==> src/rtl/pll_lock_reset_seq_if.sv <==
// Lock-flag / design-reset bundle between the PLL lock sequencer and its consumers.
interface pll_lock_reset_seq_if #(
  parameter int LOSS_W = 8
);
  logic              locked_in;
  logic              rst_out;
  logic              ready;
  logic [LOSS_W-1:0] lock_loss_count;
  logic [1:0]        state;

  modport master (input locked_in, output rst_out, ready, lock_loss_count, state);
  modport slave  (output locked_in, input rst_out, ready, lock_loss_count, state);
endinterface

==> src/rtl/pll_lock_reset_seq.sv <==
// Synchronises the raw PLL lock flag, qualifies it, and sequences a registered design
// reset that only releases after stable lock; counts RUN->WAIT_LOCK lock losses.
module pll_lock_reset_seq #(
  parameter int SYNC_STAGES   = 2,
  parameter int STABLE_CYCLES = 1024,
  parameter int HOLD_CYCLES   = 16,
  parameter int CNT_W         = 16,
  parameter int LOSS_W        = 8
) (
  input  logic                  clock,
  input  logic                  reset_n,
  pll_lock_reset_seq_if.master  bus
);

  localparam logic [1:0] WAIT_LOCK = 2'd0;
  localparam logic [1:0] QUALIFY   = 2'd1;
  localparam logic [1:0] HOLD      = 2'd2;
  localparam logic [1:0] RUN       = 2'd3;

  localparam logic [CNT_W-1:0]  STABLE_LAST = CNT_W'(STABLE_CYCLES - 1);
  localparam logic [CNT_W-1:0]  HOLD_LAST   = CNT_W'(HOLD_CYCLES - 1);
  localparam logic [LOSS_W-1:0] LOSS_MAX    = '1;

  logic [SYNC_STAGES-1:0] sync_q;
  logic                   locked_s;
  logic [1:0]             state_q, state_d;
  logic [CNT_W-1:0]       cnt_q, cnt_d;
  logic [LOSS_W-1:0]      loss_q, loss_d;
  logic                   rst_q, rdy_q;

  // Only this shift register touches the asynchronous lock flag.
  always_ff @(posedge clock or negedge reset_n) begin
    if (!reset_n) sync_q <= '0;
    else          sync_q <= {sync_q[SYNC_STAGES-2:0], bus.locked_in};
  end

  assign locked_s = sync_q[SYNC_STAGES-1];

  always_comb begin
    state_d = state_q;
    cnt_d   = '0;
    loss_d  = loss_q;
    case (state_q)
      WAIT_LOCK: begin
        if (locked_s) state_d = QUALIFY;
      end
      QUALIFY: begin
        if (!locked_s)                  state_d = WAIT_LOCK;
        else if (cnt_q == STABLE_LAST)  state_d = HOLD;
        else                            cnt_d   = cnt_q + 1'b1;
      end
      HOLD: begin
        if (!locked_s)                state_d = WAIT_LOCK;
        else if (cnt_q == HOLD_LAST)  state_d = RUN;
        else                          cnt_d   = cnt_q + 1'b1;
      end
      default: begin
        if (!locked_s) begin
          state_d = WAIT_LOCK;
          if (loss_q != LOSS_MAX) loss_d = loss_q + 1'b1;
        end
      end
    endcase
  end

  // Outputs are flops fed from state_d so they change on the same edge as state_q.
  always_ff @(posedge clock or negedge reset_n) begin
    if (!reset_n) begin
      state_q <= WAIT_LOCK;
      cnt_q   <= '0;
      loss_q  <= '0;
      rst_q   <= 1'b1;
      rdy_q   <= 1'b0;
    end else begin
      state_q <= state_d;
      cnt_q   <= cnt_d;
      loss_q  <= loss_d;
      rst_q   <= (state_d != RUN);
      rdy_q   <= (state_d == RUN);
    end
  end

  assign bus.rst_out         = rst_q;
  assign bus.ready           = rdy_q;
  assign bus.lock_loss_count = loss_q;
  assign bus.state           = state_q;

endmodule

==> src/flat_wrapper.sv <==
// flat-port wrapper written by rule: the top's interface ports become plain ports
module pll_lock_reset_seq_flat 
#(
  parameter int SYNC_STAGES   = 2,
  parameter int STABLE_CYCLES = 1024,
  parameter int HOLD_CYCLES   = 16,
  parameter int CNT_W         = 16,
  parameter int LOSS_W        = 8
)
  (clock, reset_n, bus_locked_in, bus_rst_out, bus_ready, bus_lock_loss_count, bus_state);
  pll_lock_reset_seq_if #(.LOSS_W(LOSS_W)) bus_i ();
  input  logic clock;
  input  logic reset_n;
  input wire logic [$bits(bus_i.locked_in)-1:0] bus_locked_in;
  output wire logic [$bits(bus_i.rst_out)-1:0] bus_rst_out;
  output wire logic [$bits(bus_i.ready)-1:0] bus_ready;
  output wire logic [$bits(bus_i.lock_loss_count)-1:0] bus_lock_loss_count;
  output wire logic [$bits(bus_i.state)-1:0] bus_state;
  assign bus_i.locked_in = bus_locked_in;
  assign bus_rst_out = bus_i.rst_out;
  assign bus_ready = bus_i.ready;
  assign bus_lock_loss_count = bus_i.lock_loss_count;
  assign bus_state = bus_i.state;
  pll_lock_reset_seq #(.SYNC_STAGES(SYNC_STAGES), .STABLE_CYCLES(STABLE_CYCLES), .HOLD_CYCLES(HOLD_CYCLES), .CNT_W(CNT_W), .LOSS_W(LOSS_W)) u_core (.clock(clock), .reset_n(reset_n), .bus(bus_i));
endmodule
==> config.mk <==
export PLATFORM = asap7
export DESIGN_NAME = pll_lock_reset_seq_flat
export DESIGN_NICKNAME = d
export VERILOG_FILES = /design/src/rtl/pll_lock_reset_seq_if.sv /design/src/rtl/pll_lock_reset_seq.sv /design/src/flat_wrapper.sv
export SDC_FILE = /design/constraint.sdc
export NUM_CORES = 1
export LEC_CHECK = 0
export BUFFER_PORTS_ARGS = -buffer_cell BUFx2_ASAP7_75t_R
export CAP_MARGIN = 40
export CORE_UTILIZATION = 63
export CORNER = BC
export CTS_CLUSTER_SIZE = 20
export DETAILED_ROUTE_END_ITERATION = 12
export PLACE_DENSITY = 0.89
export SYNTH_ARGS = -nofsm -noshare
export SYNTH_HDL_FRONTEND = slang
export SYNTH_SLANG_ARGS = --single-unit
==> constraint.sdc <==
# times in ps, capacitances in fF
create_clock -name clock -period 300 [get_ports clock]
set_input_delay 30 -clock clock [delete_from_list [all_inputs] [get_ports clock]]
set_output_delay 30 -clock clock [all_outputs]
set_load 2 [all_outputs]
==> summary.txt, run 1 <==
Status
  • Status: complete, no violations

Worst setup path
  • Critical Path, Cell by Cell: OR5x1, OR3x1, XOR2x2, OA21x2
  • R2R Setup Slk: 75 ps
  • CP Max Fanout: 9
  • RR Startpoint: u_core.cnt_q[0]
  • Slowest stage delay, CP: 62 ps
  • FF-to-FF path depth: 4
  • Crit path DAT: 250 ps
  • Setup CP Type: reg2reg
  • Crit path buf inv count: 0
  • R2r endpoint: u_core.cnt_q[12]
  • Critical Path Start Type: flop
  • Crit end category: flop
  • Crit-path leading delay family: simple AND/OR/NAND/NOR gates
  • Critical path's slowest cell: DFFASRHQNx1
  • Req. time, crit path: 325 ps

CTS
  • Clock Sinks: 30
  • CTS tree: done
  • Worst-Skew Late Latency: 38 ps
  • H-tree depth: 2
  • CTS clock-pin slew for the worst setup and hold paths: 22 ps
  • Clock root buffer: BUFx2
  • TritonCTS buffer count: 5
  • Clk buf depth: 2

Synth
  • Most common cell in the synthesized netlist: DFFASRHQNx1
  • Top post-synthesis cells by count: DFFASRHQNx1, INVx1, OA211x2, OR3x1, OA21x2
  • Area contributors post-synth: DFFASRHQNx1, OA211x2, OR3x1, OA21x2, OAI21x1
  • Ys flop type: DFFASRHQNx1
  • Synthesis-stage register bit count: 30
  • Share of the synthesized area in the top cell type: 49.90%
  • Share of flip-flops with an asynchronous set or reset: 100.0%
  • Mapped Area: 22.79 um2
  • Yosys warns: 1
  • Yosys cell types: 28
  • Mean post-synth cell area: 0.1550 um2
  • Synth Instances: 147
  • Sequential area share after synthesis: 49.90%
  • Yosys top cell by area: DFFASRHQNx1

Hold path
  • Hold Path Cell Cnt: 2
  • Hold path endpoint: u_core.sync_q[0]
  • HP Start: bus_locked_in
  • Worst Hold Class: in2reg

Die
  • Placement row count: 21
  • Top-level port count: 15
  • Die footprint: 64.22 um2
  • Core Region: 33.68 um2
  • Die X: 8.014 um
  • Starting Density: about two thirds
  • Die height: 8.014 um

Cells and area
  • Fill count: 157
  • Final Cell Area: 26.39 um2
  • Final nets: 192
  • Fin cells: about 230
  • Share of cells above drive strength 1: 30.53%
  • Area growth syn-to-layout: 15.80%
  • ANT cells: 0

GRT
  • Largest net degree at the start of global routing: 31
  • M3 Usage GRT: about 15%
  • Vias in the first global route: 1,373
  • M4 Use GR: 2.766%
  • Grt peak-use layer: M2
  • Global-route wire length before repair: about 630 um
  • Global route overflow: 0
  • M2 Track Usage GR: 16.52%
  • GRT Total Usage: 7.402%

Routing
  • M3 wire length: slightly below 200 um
  • Routed wl M4: 33 um
  • First-pass DRT Iterations: 2
  • Post-route ant nets: 0
  • Vias/cell: 6.478
  • Vias after detailed routing: 1,503
  • DRC Markers: 0
  • Iter 0 DRT Violations: a little over 40
  • WL M2: around 130 um
  • Overall routed net length: 368 um
  • Routed len/inst: 1.586 um

Power and ir drop
  • Max IR drop VDD: 2522 uV
  • Leak: 12.14 nW
  • Pwr dens: 8947 mW/mm2

Placement
  • Placed inst area: 25.41 um2
  • Inst Count DP: 223
  • Buffers on Ports: 14
  • Dpl hpwl: roughly 260 um
  • Gp weighted congestion: 0.5122

Timing
  • Clock skew: ~3.1 ps
  • Slew Limit Headroom: 69.51%
  • Sum Neg Setup Slack: 0 ps
  • Final Hold Viols: 0
  • Worst slew pin tran: 97.56 ps
  • Hold slack: 0.9260 ps
  • Min Tclk post-route: 225.1 ps
  • RSZ-0062 raised after global routing: no
  • Fmax: ~4400 MHz
  • Final period util: between 70% and 80%
  • Final setup fails: 0
  • Max Transition Viols Final: 0

Flow run
  • Max-cap violations: 0
where the power goes:
part           switching [W]  internal [W]  leakage (nW)
Clock              0.0000550     0.0000689         0.723
Combinational      0.0000128    0.00000598          8.34
Sequential        0.00000391     0.0000894          3.07
placed cells by master (no fill, tap or decap), drive strengths merged, types with 5 or more instances in the layout:
cell type	n
NOR2	6
BUF	22
OAI21	7
AND4	7
DFFASRHQN	30
OR4	7
OA21	8
XOR2	5
TIEHI	30
NAND2	7
OR2	5
OR3	12
INV	17
OA211	10
registers in the layout, indices dropped and copies added (netlist names):
signal / count
u_core.bus.ready: 1
u_core.bus.lock_loss_count: 8
u_core.bus.rst_out: 1
u_core.sync_q: 2
u_core.cnt_q: 16
u_core.bus.state: 2
per-layer routing:
metal,part of all wire [%],vias up
M7,0,-
M6,0,0
M5,2.2,0
M4,9.0,18
M3,54,98
M2,35,823
M1,-,564
stage by stage:
| stage | setup WS (ps) | utilization [%] | power (W) |
|---|---|---|---|
| finish | 74.87 | 78.35 | 0.0002361 |
| CTS | 75.28 | 78.35 | 0.0002356 |
| global placement | 82.50 | 75.45 | 0.0001140 |
| detailed placement | 78.74 | 75.45 | 0.0001144 |
| global route | 68.19 | 78.35 | 0.0002408 |
| floorplan | 102.6 | - | 0.0001117 |
worst max-delay path by stage:
stage	startpoint	to	slack (ps)	cells after the start
floorplan	u_core.cnt_q[1]	u_core.cnt_q[12]	103	6
global placement	u_core.cnt_q[0]	u_core.cnt_q[12]	83	4
detailed placement	u_core.cnt_q[0]	u_core.cnt_q[12]	79	4
CTS	u_core.cnt_q[0]	u_core.cnt_q[12]	75	4
global route	u_core.cnt_q[0]	u_core.cnt_q[12]	68	4
finish	u_core.cnt_q[0]	u_core.cnt_q[12]	75	4
logic make-up after synthesis:
group,count (synthesis),synth area share [%]
simple gates,54,23.10
compound gates,30,14.84
flops,30,49.90
buf+inv,25,7.038
xor+xnor,7,4.926
other cells,1,0.1919
final cells by class:
| cell class | instances | area (um2) | share of cell area (%) |
|---|---|---|---|
| sequential | 30 | 11.37 | 43.09 |
| multi-input combinational | 91 | 9.769 | 37.02 |
| tie | 30 | 1.312 | 4.972 |
| tap | 42 | 1.225 | 4.641 |
| timing repair buffer | 15 | 1.094 | 4.144 |
| clock buffer | 7 | 0.8311 | 3.149 |
| inverter | 16 | 0.7144 | 2.707 |
| clock inverter | 1 | 0.07290 | 0.2762 |
repair_timing:
| action | in CTS | in global routing |
|---|---|---|
| endpoints found under the hold margin | 1 | 0 |
| endpoints found under the setup margin | 0 | 0 |
| setup buffers | 0 | 0 |
| hold buffers | 1 | 0 |
| resized for setup | 0 | 0 |
Note: power is estimated with default switching activity, not from simulation.
==> run 2, diff against run 1 <==
--- a/config.mk
+++ b/config.mk
@@ -7,11 +7,11 @@
 export LEC_CHECK = 0
 export BUFFER_PORTS_ARGS = -buffer_cell BUFx2_ASAP7_75t_R
 export CAP_MARGIN = 40
-export CORE_UTILIZATION = 63
+export CORE_UTILIZATION = 59
 export CORNER = BC
 export CTS_CLUSTER_SIZE = 20
 export DETAILED_ROUTE_END_ITERATION = 12
-export PLACE_DENSITY = 0.89
+export PLACE_DENSITY = 0.85
 export SYNTH_ARGS = -nofsm -noshare
 export SYNTH_HDL_FRONTEND = slang
 export SYNTH_SLANG_ARGS = --single-unit
==> constraint.sdc (replaced) <==
# times in ps, capacitances in fF
create_clock -name clock -period 223 [get_ports clock]
set_input_delay 22.3 -clock clock [delete_from_list [all_inputs] [get_ports clock]]
set_output_delay 22.3 -clock clock [all_outputs]
set_load 2 [all_outputs]
==> run 2 against run 1 <==
Net effect: sequential share of layout area decreased by 1.1 points; critical path depth unchanged; register-to-register slack got worse by 52 ps; flip-flop and latch count unchanged; clock skew increased by 0.51 ps; worst hold slack improved by 7.0 ps; global-route usage increased by 0.091 points; via count increased by 1.3%; die area increased by 5.1%; cell area increased by 2.5%; largest cell class unchanged; maximum frequency increased by 12%; combinational power increased by 73%.
==> summary.txt, run 2 (synthesis gave the netlist of run 1 again) <==
Die
  • Starting Density: around 62%
  • Die height: a little over 8 um
  • Placement row count: 22
  • Die X: 8.214 um
  • Core Region: between 30 and 40 um2
  • Top-level port count: 15
  • Die footprint: approximately 67 um2

Worst setup path
  • Critical Path Start Type: flop
  • Crit path buf inv count: 0
  • Crit-path leading delay family: simple AND/OR/NAND/NOR gates
  • Setup CP Type: reg2reg
  • Crit path DAT: 233 ps
  • Critical path's slowest cell: DFFASRHQNx1
  • Req. time, crit path: 255 ps
  • Crit end category: flop
  • Critical Path, Cell by Cell: AND4x1, AND5x1, NOR2x1, OA211x2
  • CP Max Fanout: 15
  • Slowest stage delay, CP: a little under 60 ps

Cells and area
  • ANT cells: 0
  • Number of flip-flops in the largest register: 16
  • Most frequent cells in the layout: DFFASRHQNx1, TIEHIx1, BUFx2
  • Most flops, register: u_core.cnt_q
  • Fill count: 172
  • Final Cell Area: ~27 um2
  • Area growth syn-to-layout: 18.74%
  • Final nets: 200
  • Share of cells above drive strength 1: around a third
  • Core Util, Final: approximately 74%

GRT
  • Vias in the first global route: between 1,000 and 1,500
  • Global route overflow: 0
  • Largest net degree at the start of global routing: 31
  • GRT Total Usage: 7.493%
  • Global-route wire length before repair: between 600 and 700 um

Power and ir drop
  • Max IR drop VDD: 3718 uV
  • Int Power: 0.0002175 W
  • Switching Fraction: ~30%
  • Pwr dens: 11,420 mW/mm2
  • Leak: 12.94 nW
  • Sequential power share: about two fifths
  • Logic pwr share: 10.6%
  • Net Switching: 0.00009155 W
  • Total power: 0.0003090 W
  • Clock power share: between 40% and 50%

Placement
  • Gp weighted congestion: 0.4878
  • Dpl hpwl: 272.6 um
  • Buffers on Ports: 14
  • Placed inst area: 26.00 um2

CTS
  • Clk buf depth: 2
  • Clock root buffer: BUFx2
  • Worst-Skew Late Latency: 37 ps
  • Clock Sinks: 30
  • CTS tree: done
  • H-tree depth: 2
  • CTS clock-pin slew for the worst setup and hold paths: 19 ps
  • TritonCTS buffer count: 5

Routing
  • DRC Markers: 0
  • Post-route ant nets: 0
  • Routed len/inst: 1.554 um
  • Iter 0 DRT Violations: 36
  • M3 wire length: ~200 um
  • Vias/cell: 6.293
  • Vias after detailed routing: 1,523
  • Routed wl M4: 30 um
  • First-pass DRT Iterations: 2
  • Overall routed net length: 376 um
  • Max layer used: M5
  • WL M2: 139 um

Timing
  • Sum Neg Setup Slack: 0 ps
  • Min Tclk post-route: 200.5 ps
  • Worst slew pin tran: 96.44 ps
  • RSZ-0062 raised after global routing: no
  • Final setup fails: 0
  • Slew Limit Headroom: 69.86%
  • Max Transition Viols Final: 0
  • Hold slack: 7.929 ps
  • Final Hold Viols: 0
  • Fmax: 4988 MHz
  • Clock skew: 3.605 ps
  • Final period util: between 80% and 90%

Hold path
  • Worst Hold Class: in2reg

Flow run
  • Max-cap violations: 0

Status
  • Status: complete, no violations
-- run 2: cell count changes in the layout (fill, tap and decap cells not counted) --
cell    delta
BUFx3      +6
BUFx8      +1
BUFx12     -1
INVx3      -1
BUFx2      +3
-- run 2: cell type report --
type	instances	area [um2]	share of cell area [%]
Clock buffer	8	0.8456	3.125
Inverter	16	0.7144	2.640
Multi-Input combinational cell	91	9.769	36.10
Sequential cell	30	11.37	42.03
Tap cell	44	1.283	4.741
Tie cell	30	1.312	4.849
Timing Repair Buffer	23	1.764	6.519
-- run 2: worst paths after layout --
path / startpoint / end / slack (ps) / cells after the start
setup / recovery: u_core.cnt_q[8] / u_core.cnt_q[6] / 23 / 4
hold / removal: bus_locked_in / u_core.sync_q[0] / 8 / 3
setup reg to reg: u_core.cnt_q[8] / u_core.cnt_q[6] / 23 / 4
hold reg to reg: u_core.sync_q[0] / u_core.sync_q[1] / 32 / 1
max in group asynchronous: reset_n / u_core.bus.rst_out / 173 / 2
min in group asynchronous: reset_n / u_core.cnt_q[15] / 9 / 2
-- run 2: worst register-to-register path, delay by kind of cell (launching register included) --
| kind | cells | stage delay, ps |
|---|---|---|
| DFF | 1 | 59 |
| and+or+nand+nor | 3 | 99 |
| AOI/OAI and AO/OA | 1 | 39 |
-- run 2: through the flow --
| step | cells | setup slack (ps) |
|---|---|---|
| after floorplan | 176 | 25.59 |
| after global placement | 231 | 30.52 |
| after detailed placement | 231 | 29.28 |
| after CTS | 242 | 25.74 |
| after global routing | 242 | 18.47 |
| final | 242 | 22.50 |
-- run 2: layer usage --
metal | vias up | GRT usage, %
M7 | - | 0
M6 | 0 | 0
M5 | 0 | 2.062
M4 | 15 | 2.887
M3 | 82 | 15.49
M2 | 846 | 16.28
M1 | 580 | -
-- run 2: timing repair --
action	in CTS	in global routing
setup buffers	0	0
hold buffers	3	0
endpoints found under the hold margin	14	0
gates resized for setup	0	0
-- run 2: power groups by stage --
stage	clock network [W]	registers (W)	logic, W
final	0.000154	0.000122	0.0000326
after global routing	0.000161	0.000122	0.0000343
after CTS	0.000155	0.000122	0.0000324
after detailed placement	0	0.000126	0.0000312
after global placement	0	0.000126	0.0000308
after floorplan	0	0.000126	0.0000241
==> run 3, diff against run 2 <==
--- a/config.mk
+++ b/config.mk
@@ -11,7 +11,7 @@
 export CORNER = BC
 export CTS_CLUSTER_SIZE = 20
 export DETAILED_ROUTE_END_ITERATION = 12
-export PLACE_DENSITY = 0.85
+export PLACE_DENSITY = 0.91
 export SYNTH_ARGS = -nofsm -noshare
 export SYNTH_HDL_FRONTEND = slang
 export SYNTH_SLANG_ARGS = --single-unit
==> run 3 against run 2 <==
Net effect: maximum frequency shrank 2.2%; register-to-register slack lost 5 ps; via count grew 3.9%; utilization is the same; global-route usage shrank 0.19 points; critical endpoint is now u_core.cnt_q[12].
==> summary.txt, run 3 (synthesis gave the netlist of run 1 again) <==
GRT
  • Largest net degree at the start of global routing: 31
  • GRT Total Usage: ~7.3%
  • Vias in the first global route: 1,430
  • Global-route wire length before repair: 628 um
  • Global route overflow: 0

CTS
  • Post-CTS Setup Inserts: 0
  • Post-CTS sizing: 0
  • CTS tree: done
  • CTS clock-pin slew for the worst setup and hold paths: 20 ps
  • Worst-Skew Late Latency: 37 ps
  • H-tree depth: 2
  • Clock root buffer: BUFx2
  • # hold bufs at CTS: 3
  • Clk buf depth: 2
  • TritonCTS buffer count: 5
  • Clock Sinks: 30

Routing
  • WL M2: between 100 and 150 um
  • Iter 0 DRT Violations: 74
  • Max layer used: M5
  • Vias/cell: 6.541
  • Overall routed net length: 370 um
  • Routed len/inst: 1.529 um
  • Post-route ant nets: 0
  • Vias after detailed routing: between 1,500 and 2,000
  • First-pass DRT Iterations: 2
  • Routed wl M4: 32 um
  • M3 wire length: 203 um
  • DRC Markers: 0

Timing
  • Worst slew pin tran: 108.2 ps
  • RSZ-0062 raised after global routing: no
  • Slew Limit Headroom: approximately two thirds
  • Fmax: 4877 MHz
  • Clock skew: 2.874 ps
  • Final setup fails: 0
  • Final period util: 91.94%
  • Final Hold Viols: 0
  • Max Transition Viols Final: 0
  • Sum Neg Setup Slack: 0 ps
  • Min Tclk post-route: about 210 ps

Die
  • Placement row count: 22
  • Core Region: 36.57 um2
  • Top-level port count: 15
  • Die X: 8.214 um
  • Die footprint: approximately 67 um2
  • Die height: 8.214 um
  • Starting Density: 62.32%

Placement
  • Placed inst area: between 20 and 30 um2
  • Gp weighted congestion: 0.5020
  • Inst Count DP: 231
  • Buffers on Ports: 14
  • Dpl hpwl: about 270 um

Cells and area
  • Final nets: 200
  • Fin cells: approximately 240
  • Area growth syn-to-layout: 18.74%
  • Share of cells above drive strength 1: 33.33%
  • Most flops, register: u_core.cnt_q
  • Most frequent cells in the layout: DFFASRHQNx1, TIEHIx1, BUFx2
  • Final Cell Area: between 20 and 30 um2
  • ANT cells: 0
  • Fill count: 187
  • Number of flip-flops in the largest register: 16

Status
  • Status: complete, no violations

Hold path
  • Worst Hold Class: in2async

Worst setup path
  • Req. time, crit path: between 200 and 250 ps
  • Crit path DAT: ~230 ps
  • RR Startpoint: u_core.cnt_q[3]
  • Critical Path Start Type: flop
  • Crit end category: flop
  • CP Max Fanout: 8
  • CP startpoint: u_core.cnt_q[3]
  • Setup CP Type: reg2reg

Flow run
  • Max-cap violations: 0

Power and ir drop
  • Pwr dens: 11,420 mW/mm2
  • Leak: 12.88 nW
  • Max IR drop VDD: about 3500 uV
==> run 3: cell counts in the layout (fill, tap and decap cells not counted) <==
No cell type changed its count.
==> run 3: worst max-delay path: stages, from the launching register on <==
cell and delay (ps):
DFFASRHQNx1 50, OR5x1 48, OR3x1 44, XOR2x2 33, OA21x2 16
==> run 3: area by class of cell <==
type                            instances  area (um2)  area share, %
Sequential cell                        30       11.37          42.03
Multi-Input combinational cell         91       9.769          36.10
Timing Repair Buffer                   23       1.764          6.519
Tie cell                               30       1.312          4.849
Tap cell                               44       1.283          4.741
Clock buffer                            8      0.8456          3.125
Inverter                               16      0.7144          2.640
==> run 3: final timing paths <==
kind                                           end  slack [ps]  depth (start not counted)
worst max-delay path              u_core.cnt_q[12]          18                          4
worst min-delay path              u_core.cnt_q[13]           5                          2
min in group clock                u_core.sync_q[0]           6                          3
max in group asynchronous       u_core.bus.rst_out         173                          2
worst max register to register    u_core.cnt_q[12]          18                          4
worst min register to register    u_core.sync_q[1]          33                          1
==> run 3: power by group <==
group	leakage (nW)	switching (W)	internal (W)
Combinational	9.17	0.0000213	0.0000112
Sequential	3.07	0.00000188	0.000120
Clock	0.641	0.0000683	0.0000859
==> run 3: per-stage QoR <==
step / utilization, % / power (W) / hold slack (ps) / setup WS (ps)
after floorplan: - / 0.0001502 / -3.492 / 25.59
after global placement: 71.09 / 0.0001567 / 23.46 / 28.63
after detailed placement: 71.09 / 0.0001571 / 23.40 / 23.70
after CTS: 74.00 / 0.0003094 / 5.457 / 19.45
after global routing: 74.00 / 0.0003173 / 4.214 / 13.80
final: 74.00 / 0.0003090 / 5.203 / 17.97
==> run 3: metal layers <==
| layer | global-route usage, % | vias to the layer above |
|---|---|---|
| M1 | - | 580 |
| M2 | 15.64 | 877 |
| M3 | 15.30 | 104 |
| M4 | 2.703 | 22 |
| M5 | 2.126 | 0 |
| M6 | 0 | 0 |
| M7 | 0 | - |
